The PDK used here is IHP SG13G2 with a modified .lib file: the timing, capacitance and power values were changed, while the .lef, .gds and wire RC files are unchanged. All results below are for the modified .lib, and differ from what the original PDK gives.

**src/rtl/gnn_pkg.sv**
```systemverilog
// Shared constants, adjacency masks and FSM state type for the GNN node sequencer.
package gnn_pkg;

   localparam int N_NODES = 4;
   localparam int N_FEAT  = 4;
   localparam int X_W     = 5;
   localparam int XA_W    = 7;
   localparam int Y_W     = 15;
   localparam int YA_W    = 17;
   localparam int OUT_W   = 21;

   localparam int FEAT_W = N_NODES * N_FEAT * X_W;
   localparam int YVEC_W = N_FEAT * Y_W;
   localparam int OPND_W = N_FEAT * YA_W;
   localparam int RSPO_W = 2 * OUT_W;
   localparam int OUTV_W = N_NODES * RSPO_W;

   // Diamond graph with self-loops: bit m set means node m feeds the aggregate.
   localparam logic [N_NODES-1:0] ADJ_MASK [N_NODES] = '{4'b0111, 4'b1011, 4'b1101, 4'b1110};

   typedef enum logic [1:0] {
      S_IDLE,
      S_ISSUE,
      S_WAIT,
      S_FIN
   } state_t;

endpackage

```
**src/rtl/gnn_aggr.sv**
```systemverilog
// Masked sum of four signed lanes; the adjacency mask selects three of them.
module gnn_aggr
   import gnn_pkg::*;
#(
   parameter int IN_W  = 15,
   parameter int OUT_W = 17
) (
   input  logic [N_NODES*IN_W-1:0] vals,
   input  logic [N_NODES-1:0]      mask,
   output logic signed [OUT_W-1:0] sum
);

   logic [IN_W-1:0] v;

   always_comb begin
      sum = '0;
      v   = '0;
      for (int i = 0; i < N_NODES; i++) begin
         v = vals[i*IN_W +: IN_W];
         if (mask[i]) sum = sum + {{(OUT_W-IN_W){v[IN_W-1]}}, v};
      end
   end

endmodule

```
**src/rtl/gnn_sched.sv**
```systemverilog
// Time-shares one layer-1/layer-2 node engine across the four graph nodes.
//
//  state   | meaning
//  --------+--------------------------------------------------------------
//  S_IDLE  | waiting for start; results (if any) held with out_valid
//  S_ISSUE | eng_req high with layer/node/operands, waiting for eng_ack
//  S_WAIT  | job accepted, waiting for eng_rsp_valid or timeout
//  S_FIN   | all eight jobs returned; pulse done, raise out_valid
module gnn_sched
   import gnn_pkg::*;
#(
   parameter int unsigned TIMEOUT = 255
) (
   input  logic              clk,
   input  logic              rst,
   input  logic              start,
   input  logic [FEAT_W-1:0] feat_in,
   output logic              busy,
   output logic              done,
   output logic              err,
   output logic [OUTV_W-1:0] out_vec,
   output logic              out_valid,
   output logic              eng_req,
   output logic              eng_layer,
   output logic [1:0]        eng_node,
   output logic [OPND_W-1:0] eng_opnd,
   input  logic              eng_ack,
   input  logic              eng_rsp_valid,
   input  logic [YVEC_W-1:0] eng_rsp_y,
   input  logic [RSPO_W-1:0] eng_rsp_out
);

   localparam logic [7:0] TMO_LAST = 8'(TIMEOUT - 1);

   state_t                          state;
   logic [1:0]                      node;
   logic                            layer;
   logic [7:0]                      timer;
   logic [FEAT_W-1:0]               feat;
   logic [N_NODES*YVEC_W-1:0]       ybuf;

   logic [1:0]                      src_node;
   logic                            src_layer;
   logic [FEAT_W-1:0]               src_feat;
   logic [N_NODES*YVEC_W-1:0]       src_ybuf;
   logic [X_W-1:0]                  xv;
   logic [N_NODES*Y_W-1:0]          lane_in  [N_FEAT];
   logic [YA_W-1:0]                 lane_sum [N_FEAT];
   logic [OPND_W-1:0]               opnd_next;

   // Operands are built for the job about to be issued, so the sources are the
   // values being written this cycle (new features, or the y just returned).
   always_comb begin
      src_node  = node + 2'd1;
      src_layer = layer;
      src_feat  = feat;
      src_ybuf  = ybuf;
      if (state == S_IDLE) begin
         src_node  = '0;
         src_layer = 1'b0;
         src_feat  = feat_in;
      end else begin
         if (node == 2'd3) src_layer = 1'b1;
         if (!layer) src_ybuf[int'(node)*YVEC_W +: YVEC_W] = eng_rsp_y;
      end
   end

   always_comb begin
      xv = '0;
      for (int f = 0; f < N_FEAT; f++) begin
         lane_in[f] = '0;
         for (int m = 0; m < N_NODES; m++) begin
            xv = src_feat[(m*N_FEAT+f)*X_W +: X_W];
            if (src_layer)
               lane_in[f][m*Y_W +: Y_W] = src_ybuf[m*YVEC_W + f*Y_W +: Y_W];
            else
               lane_in[f][m*Y_W +: Y_W] = {{(Y_W-X_W){xv[X_W-1]}}, xv};
         end
      end
   end

   for (genvar f = 0; f < N_FEAT; f++) begin : g_lane
      gnn_aggr #(.IN_W(Y_W), .OUT_W(YA_W)) u_aggr (
         .vals (lane_in[f]),
         .mask (ADJ_MASK[src_node]),
         .sum  (lane_sum[f])
      );
   end

   always_comb begin
      opnd_next = '0;
      for (int f = 0; f < N_FEAT; f++) opnd_next[f*YA_W +: YA_W] = lane_sum[f];
   end

   always_ff @(posedge clk) begin
      if (rst) begin
         state     <= S_IDLE;
         node      <= '0;
         layer     <= 1'b0;
         timer     <= '0;
         feat      <= '0;
         ybuf      <= '0;
         busy      <= 1'b0;
         done      <= 1'b0;
         err       <= 1'b0;
         out_vec   <= '0;
         out_valid <= 1'b0;
         eng_req   <= 1'b0;
         eng_layer <= 1'b0;
         eng_node  <= '0;
         eng_opnd  <= '0;
      end else begin
         done <= 1'b0;
         case (state)
            S_IDLE: begin
               if (start) begin
                  feat      <= feat_in;
                  err       <= 1'b0;
                  out_valid <= 1'b0;
                  out_vec   <= '0;
                  busy      <= 1'b1;
                  node      <= '0;
                  layer     <= 1'b0;
                  eng_req   <= 1'b1;
                  eng_node  <= '0;
                  eng_layer <= 1'b0;
                  eng_opnd  <= opnd_next;
                  state     <= S_ISSUE;
               end
            end
            S_ISSUE: begin
               if (eng_ack) begin
                  eng_req <= 1'b0;
                  timer   <= '0;
                  state   <= S_WAIT;
               end
            end
            S_WAIT: begin
               if (eng_rsp_valid) begin
                  if (!layer) ybuf[int'(node)*YVEC_W +: YVEC_W] <= eng_rsp_y;
                  else out_vec[int'(node)*RSPO_W +: RSPO_W] <= eng_rsp_out;
                  if (layer && node == 2'd3) begin
                     state <= S_FIN;
                  end else begin
                     node      <= src_node;
                     layer     <= src_layer;
                     eng_req   <= 1'b1;
                     eng_node  <= src_node;
                     eng_layer <= src_layer;
                     eng_opnd  <= opnd_next;
                     state     <= S_ISSUE;
                  end
               end else if (timer == TMO_LAST) begin
                  err   <= 1'b1;
                  busy  <= 1'b0;
                  state <= S_IDLE;
               end else begin
                  timer <= timer + 8'd1;
               end
            end
            S_FIN: begin
               done      <= 1'b1;
               out_valid <= 1'b1;
               busy      <= 1'b0;
               state     <= S_IDLE;
            end
            default: state <= S_IDLE;
         endcase
         // A response with no job outstanding is a protocol error; the FSM ignores it.
         if (eng_rsp_valid && state != S_WAIT) err <= 1'b1;
      end
   end

endmodule

```
**config.mk**
```make
export PLATFORM = ihp-sg13g2
export DESIGN_NAME = gnn_sched
export DESIGN_NICKNAME = d
export VERILOG_FILES = /design/src/rtl/gnn_pkg.sv /design/src/rtl/gnn_aggr.sv /design/src/rtl/gnn_sched.sv
export SDC_FILE = /design/constraint.sdc
export NUM_CORES = 2
export LEC_CHECK = 0
export ABC_AREA = 1
export BUFFER_PORTS_ARGS = -buffer_cell sg13g2_buf_2
export CORE_UTILIZATION = 48
export CTS_BUF_LIST = sg13g2_buf_8
export DETAILED_ROUTE_END_ITERATION = 10
export LIB_FILES = /design/modified/sg13g2_stdcell_typ_1p20V_25C.lib
export PLACE_DENSITY = 0.7
export SYNTH_ARGS = -nofsm -noshare
export SYNTH_HDL_FRONTEND = slang
export SYNTH_SLANG_ARGS = --single-unit
```
**constraint.sdc**
```tcl
create_clock -name clk -period 2.8 [get_ports clk]
set_clock_uncertainty 0.1 [all_clocks]
set_input_delay 0.28 -clock clk [delete_from_list [all_inputs] [get_ports clk]]
set_output_delay 0.28 -clock clk [all_outputs]
set_load 0.03 [all_outputs]
```
**ihp-sg13g2_excerpts/config.mk**
```make
# From ihp-sg13g2/config.mk (excerpt)
# The design's config.mk overrides what is set with ?=.
export DONT_USE_CELLS += \
sg13g2_lgcp_1 \
sg13g2_sighold \
sg13g2_slgcp_1 \
sg13g2_dfrbp_2
export CORE_MARGIN ?= 17.5
export PLACE_DENSITY ?= 0.65
export MIN_ROUTING_LAYER    ?= Metal2
export MAX_ROUTING_LAYER    ?= Metal5
```
**ihp-sg13g2_excerpts/tech.lef**
```lef
# From ihp-sg13g2/lef/sg13g2_tech.lef (excerpt)
LAYER Metal1
  TYPE ROUTING ;
  DIRECTION HORIZONTAL ;
  PITCH 0.42 ;
  WIDTH 0.16 ;
END Metal1
LAYER Metal2
  TYPE ROUTING ;
  DIRECTION VERTICAL ;
  PITCH 0.48 ;
  WIDTH 0.20 ;
END Metal2
LAYER Metal3
  TYPE ROUTING ;
  DIRECTION HORIZONTAL ;
  PITCH 0.42 ;
  WIDTH 0.20 ;
END Metal3
LAYER Metal4
  TYPE ROUTING ;
  DIRECTION VERTICAL ;
  PITCH 0.48 ;
  WIDTH 0.20 ;
END Metal4
LAYER Metal5
  TYPE ROUTING ;
  DIRECTION HORIZONTAL ;
  PITCH 0.42 ;
  WIDTH 0.20 ;
END Metal5
# From ihp-sg13g2/lef/sg13g2_stdcell.lef (excerpt)
SITE CoreSite
  CLASS CORE ;
  SIZE 0.48 BY 3.78 ;
END CoreSite
```
**ihp-sg13g2_excerpts/setRC.tcl**
```tcl
# From ihp-sg13g2/setRC.tcl (excerpt)
# Resistance in kohm and capacitance in pF, per um of wire. Final timing uses extracted values instead.
set_layer_rc -layer Metal2 -resistance 2.53519E-03 -capacitance 1.69121E-04
set_layer_rc -layer Metal3 -resistance 1.54329E-03 -capacitance 1.82832E-04
set_layer_rc -layer Metal4 -resistance 6.31424E-04 -capacitance 1.66454E-04
set_layer_rc -layer Metal5 -resistance 6.84051E-04 -capacitance 8.57431E-05
set_wire_rc -signal -resistance 2.07259E-03 -capacitance 1.73072E-04
set_wire_rc -clock -resistance 2.48603E-03 -capacitance 1.44812E-04
```
**ihp-sg13g2_excerpts/modified/cells.lib**
```liberty
/* modified .lib: these are not the original PDK's values */
/* An excerpt, not the whole library; the values are the modified ones that the flow read. It holds,
   for a selection of cell families, the type with the most total area after synthesis. It also
   covers part of the worst setup path after layout. Some of that path's arcs have their delay
   table, with only the index points near the path's slews and loads. Of an arc's conditions, only
   those that set its delay on the path are kept. The other tables are samples, cut to their first
   index points. Everything else is left out. */
/* /design/modified/sg13g2_stdcell_typ_1p20V_25C.lib (modified) */
library (sg13g2_stdcell_typ_1p20V_25C) {
  delay_model : table_lookup;
  capacitive_load_unit (1,pf);
  leakage_power_unit : "1pW";
  time_unit : "1ns";
  voltage_unit : "1V";
  nom_voltage : 1.2;
  power_lut_template (POWER_7x7ds1) {
    variable_1 : input_transition_time;
    variable_2 : total_output_net_capacitance;
  }
  lu_table_template (TIMING_DELAY_7x7ds1) {
    variable_1 : input_net_transition;
    variable_2 : total_output_net_capacitance;
  }
  power_lut_template (passive_POWER_7x1ds1) {
    variable_1 : input_transition_time;
  }
  cell (sg13g2_a21oi_1) {
    area : 9.072;
    cell_leakage_power : 178.584;
    pin (Y) {
      direction : "output";
      function : "!((A1*A2)+B1)";
      internal_power () {
        related_pin : "B1";
        rise_power (POWER_7x7ds1) {
          index_1 ("0.0186, 0.0966, 0.174");
          index_2 ("0.001, 0.0234");
          values ( \
            "0.00220478, 0.00264468", \
            "0.00214634, 0.00240001", \
            "0.00229774, 0.00232475" \
          );
        }
      }
    }
    pin (A1) {
      direction : "input";
      capacitance : 0.00295364;
    }
    pin (A2) {
      direction : "input";
      capacitance : 0.0029885;
    }
    pin (B1) {
      direction : "input";
      capacitance : 0.00282072;
    }
  }
  cell (sg13g2_a21oi_2) {
    area : 14.5152;
    pin (Y) {
      direction : "output";
      function : "!((A1*A2)+B1)";
      timing () {
        related_pin : "A2";
        timing_sense : negative_unate;
        timing_type : combinational;
        cell_rise (TIMING_DELAY_7x7ds1) {
          index_1 ("0.0186, 0.0966");
          index_2 ("0.001, 0.0468");
          values ( \
            "0.0295773, 0.107719", \
            "0.0455582, 0.126936" \
          );
        }
      }
    }
    pin (A1) {
      direction : "input";
      capacitance : 0.00569678;
    }
    pin (A2) {
      direction : "input";
      capacitance : 0.00595867;
    }
    pin (B1) {
      direction : "input";
      capacitance : 0.00552731;
    }
  }
  cell (sg13g2_and2_1) {
    area : 9.072;
    cell_leakage_power : 195.406;
    pin (X) {
      direction : "output";
      function : "(A*B)";
      timing () {
        related_pin : "A";
        timing_sense : positive_unate;
        timing_type : combinational;
        cell_rise (TIMING_DELAY_7x7ds1) {
          index_1 ("0.0186, 0.0966, 0.174");
          index_2 ("0.001, 0.0234");
          values ( \
            "0.0576788, 0.117521", \
            "0.0856839, 0.146373", \
            "0.104062, 0.16547" \
          );
        }
      }
    }
    pin (A) {
      direction : "input";
      capacitance : 0.0029748;
    }
    pin (B) {
      direction : "input";
      capacitance : 0.00296726;
    }
  }
  cell (sg13g2_buf_1) {
    area : 7.2576;
    pin (X) {
      direction : "output";
      function : "A";
      timing () {
        related_pin : "A";
        timing_sense : positive_unate;
        timing_type : combinational;
        cell_fall (TIMING_DELAY_7x7ds1) {
          index_1 ("0.0186, 0.0966, 0.174");
          index_2 ("0.001, 0.0234");
          values ( \
            "0.0558602, 0.114364", \
            "0.0906102, 0.150664", \
            "0.111746, 0.173272" \
          );
        }
      }
    }
    pin (A) {
      direction : "input";
      capacitance : 0.00258026;
    }
  }
  cell (sg13g2_buf_16) {
    area : 45.36;
    cell_leakage_power : 2756.93;
    pin (X) {
      direction : "output";
      function : "A";
    }
    pin (A) {
      direction : "input";
      capacitance : 0.0194369;
    }
  }
  cell (sg13g2_dfrbpq_1) {
    area : 48.9888;
    cell_leakage_power : 1347.76;
    pin (Q) {
      direction : "output";
      function : "IQ";
    }
    pin (CLK) {
      direction : "input";
      capacitance : 0.00368367;
      internal_power () {
        rise_power (passive_POWER_7x1ds1) {
          index_1 ("0.0186, 0.0966, 0.174");
          values ( \
            "0.00905838, 0.00874161, 0.00876326" \
          );
        }
      }
    }
    pin (D) {
      direction : "input";
      capacitance : 0.00188809;
    }
    pin (RESET_B) {
      direction : "input";
      capacitance : 0.00676526;
    }
    ff (IQ,IQN) {
      clear : "RESET_B'";
      clocked_on : "CLK";
      next_state : "D";
    }
  }
  cell (sg13g2_dfrbpq_2) {
    area : 50.8032;
    pin (Q) {
      direction : "output";
      function : "IQ";
      timing () {
        related_pin : "CLK";
        timing_sense : non_unate;
        timing_type : rising_edge;
        cell_fall (TIMING_DELAY_7x7ds1) {
          index_1 ("0.0186, 0.0966, 0.174");
          index_2 ("0.001, 0.0468");
          values ( \
            "0.131769, 0.181044", \
            "0.161455, 0.210672", \
            "0.181454, 0.230667" \
          );
        }
      }
    }
    pin (CLK) {
      direction : "input";
      capacitance : 0.00369615;
    }
    pin (D) {
      direction : "input";
      capacitance : 0.00189296;
    }
    pin (RESET_B) {
      direction : "input";
      capacitance : 0.00682386;
    }
    ff (IQ,IQN) {
      clear : "RESET_B'";
      clocked_on : "CLK";
      next_state : "D";
    }
  }
  cell (sg13g2_inv_1) {
    area : 5.4432;
    cell_leakage_power : 90.0946;
    pin (Y) {
      direction : "output";
      function : "!(A)";
    }
    pin (A) {
      direction : "input";
      capacitance : 0.00321154;
    }
  }
  cell (sg13g2_inv_2) {
    area : 7.2576;
    pin (Y) {
      direction : "output";
      function : "!(A)";
      timing () {
        related_pin : "A";
        timing_sense : negative_unate;
        timing_type : combinational;
        cell_fall (TIMING_DELAY_7x7ds1) {
          index_1 ("0.0186, 0.0966");
          index_2 ("0.001, 0.0468, 0.078");
          values ( \
            "0.0159186, 0.0659335, 0.0976635", \
            "0.0314807, 0.107869, 0.142637" \
          );
        }
      }
    }
    pin (A) {
      direction : "input";
      capacitance : 0.00635587;
    }
  }
  cell (sg13g2_mux2_1) {
    area : 18.144;
    cell_leakage_power : 566.58;
    pin (X) {
      direction : "output";
      function : "(!S*A0)+(S*A1)";
      timing () {
        related_pin : "A0";
        timing_sense : positive_unate;
        timing_type : combinational;
        cell_rise (TIMING_DELAY_7x7ds1) {
          index_1 ("0.0186, 0.0966, 0.174");
          index_2 ("0.001, 0.0234");
          values ( \
            "0.0738744, 0.139909", \
            "0.107082, 0.173428", \
            "0.12968, 0.196861" \
          );
        }
      }
    }
    pin (A0) {
      direction : "input";
      capacitance : 0.00383716;
    }
    pin (A1) {
      direction : "input";
      capacitance : 0.00398076;
    }
    pin (S) {
      direction : "input";
      capacitance : 0.00696943;
    }
  }
  cell (sg13g2_nand2_1) {
    area : 7.2576;
    cell_leakage_power : 198.239;
    pin (Y) {
      direction : "output";
      function : "!(A*B)";
    }
    pin (A) {
      direction : "input";
      capacitance : 0.0034054;
    }
    pin (B) {
      direction : "input";
      capacitance : 0.00351418;
    }
  }
  cell (sg13g2_nand3_1) {
    area : 9.072;
    pin (Y) {
      direction : "output";
      function : "!(A*B*C)";
      timing () {
        related_pin : "C";
        timing_sense : negative_unate;
        timing_type : combinational;
        cell_fall (TIMING_DELAY_7x7ds1) {
          index_1 ("0.0186, 0.0966, 0.174");
          index_2 ("0.001, 0.0234");
          values ( \
            "0.0457209, 0.15401", \
            "0.0663143, 0.17901", \
            "0.0799112, 0.200146" \
          );
        }
      }
    }
    pin (A) {
      direction : "input";
      capacitance : 0.00339813;
    }
    pin (B) {
      direction : "input";
      capacitance : 0.0035512;
    }
    pin (C) {
      direction : "input";
      capacitance : 0.00351542;
    }
  }
  cell (sg13g2_nor2_1) {
    area : 7.2576;
    cell_leakage_power : 167.505;
    pin (Y) {
      direction : "output";
      function : "!(A+B)";
      internal_power () {
        related_pin : "B";
        rise_power (POWER_7x7ds1) {
          index_1 ("0.0186, 0.0966, 0.174");
          index_2 ("0.001, 0.0234, 0.039");
          values ( \
            "0.00186792, 0.00221729, 0.00221939", \
            "0.00179816, 0.00200548, 0.00203518", \
            "0.00192702, 0.00198698, 0.00200291" \
          );
        }
      }
    }
    pin (A) {
      direction : "input";
      capacitance : 0.00453061;
    }
    pin (B) {
      direction : "input";
      capacitance : 0.0043494;
    }
  }
  cell (sg13g2_nor2_2) {
    area : 10.8864;
    pin (Y) {
      direction : "output";
      function : "!(A+B)";
      timing () {
        related_pin : "B";
        timing_sense : negative_unate;
        timing_type : combinational;
        cell_fall (TIMING_DELAY_7x7ds1) {
          index_1 ("0.0186, 0.0966");
          index_2 ("0.001, 0.0234");
          values ( \
            "0.0163984, 0.0395166", \
            "0.0320656, 0.0722513" \
          );
        }
      }
    }
    pin (A) {
      direction : "input";
      capacitance : 0.00864695;
    }
    pin (B) {
      direction : "input";
      capacitance : 0.00835044;
    }
  }
  cell (sg13g2_o21ai_1) {
    area : 9.072;
    cell_leakage_power : 157.034;
    pin (Y) {
      direction : "output";
      function : "!((A1+A2)*B1)";
      timing () {
        related_pin : "A1";
        timing_sense : negative_unate;
        timing_type : combinational;
        cell_rise (TIMING_DELAY_7x7ds1) {
          index_1 ("0.0186, 0.0966, 0.174");
          index_2 ("0.001, 0.0234");
          values ( \
            "0.0735256, 0.24599", \
            "0.104883, 0.281635", \
            "0.125272, 0.312142" \
          );
        }
      }
    }
    pin (A1) {
      direction : "input";
      capacitance : 0.00340527;
    }
    pin (A2) {
      direction : "input";
      capacitance : 0.00337401;
    }
    pin (B1) {
      direction : "input";
      capacitance : 0.00324173;
    }
  }
  cell (sg13g2_or2_1) {
    area : 9.072;
    cell_leakage_power : 147.066;
    pin (X) {
      direction : "output";
      function : "(A+B)";
      timing () {
        related_pin : "A";
        timing_sense : positive_unate;
        timing_type : combinational;
        cell_rise (TIMING_DELAY_7x7ds1) {
          index_1 ("0.0186, 0.0966");
          index_2 ("0.001, 0.0234, 0.039");
          values ( \
            "0.0360747, 0.0782982, 0.106095", \
            "0.0598595, 0.102418, 0.130249" \
          );
        }
      }
    }
    pin (A) {
      direction : "input";
      capacitance : 0.00308594;
    }
    pin (B) {
      direction : "input";
      capacitance : 0.0028714;
    }
  }
  cell (sg13g2_tiehi) {
    area : 7.2576;
    cell_leakage_power : 127.745;
    pin (L_HI) {
      direction : "output";
      function : "1";
    }
  }
  cell (sg13g2_xnor2_1) {
    area : 14.5152;
    cell_leakage_power : 260.988;
    pin (Y) {
      direction : "output";
      function : "!(A^B)";
      timing () {
        related_pin : "B";
        timing_sense : positive_unate;
        timing_type : combinational;
        when : "A";
        cell_fall (TIMING_DELAY_7x7ds1) {
          index_1 ("0.0186, 0.0966, 0.174");
          index_2 ("0.001, 0.0234");
          values ( \
            "0.0798533, 0.181141", \
            "0.115393, 0.219359", \
            "0.13847, 0.24372" \
          );
        }
      }
    }
    pin (A) {
      direction : "input";
      capacitance : 0.00618397;
    }
    pin (B) {
      direction : "input";
      capacitance : 0.00559714;
    }
  }
}
```
# results with the modified .lib
# == Cells and area after synthesis, for the excerpt's cell types ==
# synth_cells_by_type
cell,count,area_um2
dfrbpq_1,574,28119.6
a21oi_1,1260,11430.7
nor2_1,784,5690.0
inv_1,939,5111.2
nand2_1,542,3933.6
a21oi_2,238,3454.6
buf_16,62,2812.3
o21ai_1,184,1669.2
buf_1,220,1596.7
nand3_1,115,1043.3
xnor2_1,51,740.3
nor2_2,54,587.9
inv_2,75,544.3
or2_1,47,426.4
and2_1,19,172.4
mux2_1,5,90.7
tiehi,1,7.3
types not in the excerpt (22),887,10198.2
all cells,6057,77628.6

# == Slew, load and delay along the final worst setup path ==
# Loads are pin plus wire capacitance. Wire resistance can move a delay away from a plain table lookup.
# layout_path_start
path_kind,flip-flop to flip-flop
launch_clk_at_ns,0.4372
# layout_path_arcs
cell,pins,edges,wire_delay_in_ns,in_slew_ns,fanout,load_cap_pF,arc_delay_ns,out_arrival_ns
dfrbpq_2,CLK -> Q,rise -> fall,0.0000,0.0394,4,0.0271,0.1676,0.6048
buf_8,A -> X,fall -> fall,0.0002,0.0426,4,0.0478,0.0963,0.7013
inv_8,A -> Y,fall -> rise,0.0004,0.0348,4,0.0288,0.0277,0.7295
nand2_2,A -> Y,rise -> fall,0.0002,0.0223,3,0.0333,0.0799,0.8095
nor2_2,B -> Y,fall -> rise,0.0008,0.0890,4,0.0482,0.1678,0.9781
buf_4,A -> X,rise -> rise,0.0019,0.1762,8,0.0398,0.1862,1.1662
a21oi_1,B1 -> Y,rise -> fall,0.0006,0.0633,1,0.0076,0.0315,1.1982
inv_2,A -> Y,fall -> rise,0.0000,0.0375,1,0.0164,0.0423,1.2406
a21oi_2,B1 -> Y,rise -> fall,0.0004,0.0389,3,0.0146,0.0250,1.2660
xnor2_1,B -> Y,fall -> fall,0.0002,0.0370,3,0.0148,0.1511,1.4172
a21oi_2,A1 -> Y,fall -> rise,0.0001,0.1144,2,0.0110,0.0593,1.4767
inv_2,A -> Y,rise -> fall,0.0000,0.0405,2,0.0117,0.0337,1.5104
(+18 left out),n/a,n/a,n/a,n/a,n/a,n/a,n/a,n/a
a21oi_2,A1 -> Y,fall -> rise,0.0000,0.0334,3,0.0198,0.0600,2.5519
inv_2,A -> Y,rise -> fall,0.0002,0.0623,2,0.0103,0.0378,2.5900
buf_1,A -> X,fall -> fall,0.0000,0.0261,1,0.0045,0.0683,2.6583
a21oi_1,A1 -> Y,fall -> rise,0.0000,0.0253,1,0.0044,0.0403,2.6986
inv_1,A -> Y,rise -> fall,0.0000,0.0495,1,0.0070,0.0408,2.7394
a21oi_2,A2 -> Y,fall -> rise,0.0001,0.0298,2,0.0198,0.0639,2.8034
nor2_2,B -> Y,rise -> fall,0.0003,0.0670,3,0.0227,0.0585,2.8622
a21oi_2,A1 -> Y,fall -> rise,0.0004,0.0500,2,0.0175,0.0594,2.9221
nand2_2,A -> Y,rise -> fall,0.0001,0.0550,1,0.0066,0.0408,2.9630
a21oi_2,A1 -> Y,fall -> rise,0.0001,0.0301,2,0.0089,0.0405,3.0036
nand3_1,C -> Y,rise -> fall,0.0000,0.0433,1,0.0084,0.0884,3.0920
a21oi_2,A2 -> Y,fall -> rise,0.0001,0.0757,1,0.0042,0.0469,3.1390
# layout_path_end
arrival_ns,3.1391
t_required_ns,3.0474
slack_ns,-0.0916

# results with the modified .lib
==> Implementation_results.wiki <==
{| class="wikitable"
! Metric !! Value
|-
| Run status || finished, violations left
|-
| Violations in the final reports || fanout limit, setup timing
|-
| Most used cells in the layout excluding fill and tap cells || buf_1 (1169), a21oi_1 (1155), inv_1 (915)
|-
| CP Launch Type || register
|-
| Longest Clk Path Bufs || 3
|-
| Detail Route Metal4 WL || ~15 mm
|-
| Final antenna-violating net count || 0
|-
| # Max-Cap Violations || 0
|-
| Final weighted congestion in routability-driven placement || 0.608
|-
| Share of cells above drive strength 1 || 17.6%
|-
| Core region area || 0.161 sq mm
|-
| Simple logic cell fraction of the synthesized area || slightly above 20%
|-
| Site row count || approximately 110
|-
| Final Hold Vio Count || 0
|-
| Number of vias after detailed routing || 47.1k
|-
| Worst-skew pair later-pin latency || 0.44 ns
|-
| Worst-path fanout max || 8
|-
| TAP cells || 0
|-
| VDD IR max || 12.6 mV
|-
| Total power after layout || 27.1 mW
|-
| Register-to-Register Setup Slack || -0.09 ns
|-
| Master cell of the clock root buffer || buf_8
|-
| Cell area after synthesis || roughly 0.078 sq mm
|-
| Buffers plus inverters on the worst setup path || 11
|-
| Floorplan die height || 437 um
|-
| Number of pins exceeding their max-slew limit in the final report || 0
|-
| Class of the worst hold path || input port to register
|-
| Number of antenna violations at the first check in global routing || 0
|-
| FILL cells || 8869
|-
| Number of sinks on the clock net || about 570
|-
| DR pass1 iterations || 5
|-
| Vias per std cell || 5.64
|-
| Static Leakage || 9630 nW
|-
| Total wire length after detailed routing || 221 mm
|-
| Register bit count reported by yosys || between 500 and 600
|-
| Max stage delay on crit path || 0.19 ns
|-
| Routed len/inst || 26.5 um
|-
| Pins over their fanout limit || 1
|-
| Clock transition at the registers of the reported paths || around 0.040 ns
|-
| IO Pins || 431
|-
| Nature of the critical path endpoint || register
|-
| Share of synthesized area occupied by flip-flops and latches || 36.2%
|-
| Post-route non-filler standard cell count || 8346
|-
| Actual slew at the worst max-slew pin || 0.403 ns
|-
| Master of the slowest instance on the critical path || buf_4
|-
| Wire length on Metal2 || approximately 100 mm
|-
| Commonest non-fill, non-tap cell in the layout || buf_1
|-
| Estimated wirelength of the detail-placed design || 178 mm
|-
| Fin worst setup slack || -0.0916 ns
|-
| Highest attainable clock frequency || 346 MHz
|-
| Input/output buffers || 430
|-
| Cell type with the largest total area after synthesis || dfrbpq_1
|-
| Overall track demand over capacity in global routing || between 10% and 20%
|-
| Number of H-tree levels || 4
|-
| Via count of the first global-routing pass || 46.0k
|-
| Avg Inst Size Synth || about 13 sq um
|-
| Number of clock buffers inserted by TritonCTS || 90
|-
| Metal3 routed wirelength || approximately 110 mm
|-
| Post-route DRC || 0
|-
| Wire length of the first global-routing pass || 326 mm
|-
| Dominant combinational cell family by area after synthesis || compound AO/OA/AOI/OAI gates
|-
| Detailed router's first-iteration violation count || 3117
|-
| Most used flip-flop cell after synthesis || dfrbpq_1
|-
| Total Nets Final || approximately 8.5k
|-
| Top area cells in the synthesized netlist || dfrbpq_1 (36%), a21oi_1 (15%), nor2_1 (7.3%)
|-
| Number of cells in the design after placement || 7904
|-
| Overall overflow remaining after global route || 0
|-
| XOR/XNOR Fraction of Synth Area || 1.35%
|-
| Distinct cells, synth || 39
|-
| Initial core utilization || 48.2%
|-
| Power per standard cell area || 277 mW/mm^2
|-
| Number of setup violations in the final report || 18
|-
| Multiplexer share of the synthesized area || less than 1%
|-
| Critical path arrival || about 3.1 ns
|-
| Setup repair after global routing missed its margin || true
|-
| Dominant cell type by count on the critical path || a21oi_2
|-
| Final period util || 103%
|-
| Diode count || 0
|-
| Synth top area share || 36.2%
|-
| Min Tclk post-route || 2.89 ns
|-
| Number of cells produced by synthesis || slightly above 6k
|-
| Start-to-end type of the worst setup path || register to register
|-
| Full die area || 0.191 sq mm
|-
| Maximum number of pins on one net before global-route repair || 17
|-
| Worst max-slew margin expressed relative to the limit || between 80% and 90%
|-
| Area growth from synthesis to layout || 26.0%
|-
| Data required time at the worst endpoint || 3.05 ns
|-
| Horizontal die dimension || approximately 440 um
|-
| Family with the most delay on the worst path || compound AO/OA/AOI/OAI gates
|-
| Compound-cell area share of the yosys netlist || 25.5%
|-
| CTS tree || done
|-
| Total of warnings raised by yosys || 1
|}
## through the flow
stage          util (%)  setup TNS, ns  hold WS [ns]  setup slack [ns]  instance area (sq um)
6_report           60.7         -0.976        0.0797           -0.0916                  97800
5_1_grt            60.7          -7.75        0.0419            -0.310                  97800
4_1_cts            60.0         -0.217        0.0120           -0.0330                  96600
3_5_place_dp       55.5          -5.81         0.115            -0.318                  89300
3_3_place_gp       55.5          -1.13         0.110            -0.153                  89300
2_1_floorplan         -              0        0.0979            0.0685                  81800
## where the power goes
part,total [mW],internal (mW),switching (mW)
logic,11.9,4.57,7.34
registers,9.74,9.57,0.168
clock network,5.44,2.82,2.61
total,27.1,17.0,10.1
## final timing paths
check | from | endpoint | cells after the start
max reg2reg | node[0] | eng_opnd[50] | 41
min | eng_rsp_y[36] | ybuf[36] | 5
max | node[0] | eng_opnd[50] | 41
min reg2reg | feat[64] | feat[64] | 1
## per-layer routing
layer | global-route usage (%) | vias up | share of wire [%]
Metal4 | 1.05 | 51 | 6.9
Metal1 | - | 23883 | -
Metal5 | 0.0553 | - | 0.33
Metal3 | 25.8 | 1937 | 48
Metal2 | 32.0 | 21221 | 45
## state kept, by name, summed over array words and instances (netlist names), 2 cells and up
register,count
eng_opnd,68
node,2
state,2
out_vec,168
timer,8
ybuf,240
feat,80
## what timing repair did
action | 4_1_cts | 5_1_grt
pin swaps | 61 | 136
resized for setup | 175 | 210
hold buffers | 204 | 2
endpoints found under the hold margin | 364 | 2
setup buffers | 100 | 61
endpoints found under the setup margin | 38 | 80
## final cells by class
type,instances,area (sq um),share of cell area [%]
timing repair buffer,2014,19100,19.6
multi-input combinational,4051,38100,39.0
sequential,574,28100,28.8
inverter,1030,5910,6.05
clock inverter,6,43.5,0.0445
clock buffer,97,2290,2.34
tie,574,4170,4.26
## kinds of logic (layout without fill, tap and decap cells)
| group | after synthesis | count (layout) |
|---|---|---|
| multiplexers | 5 | 5 |
| buffers and inverters | 1431 | 3147 |
| AND/OR/NAND/NOR | 2010 | 2010 |
| flip-flops | 574 | 574 |
| AO/OA/AOI/OAI | 1964 | 1964 |
| other | 1 | 574 |
| XOR/XNOR | 72 | 72 |
## worst min-delay path, delay by kind of cell
kind	cells	cell delay [ns]
AOI/OAI and AO/OA	2	0.10
buffers and inverters	2	0.17
and+or+nand+nor	1	0.03
## cell usage after synthesis, types with 95 or more instances
cell type  count
nand2b_1      95
inv_1        939
a21oi_2      238
dfrbpq_1     574
o21ai_1      184
nand2_1      542
a21oi_1     1260
buf_1        220
nor2_1       784
nand3_1      115
nor2b_1      225
a22oi_1      206
No activity file was read; power rests on OpenSTA's default activity.
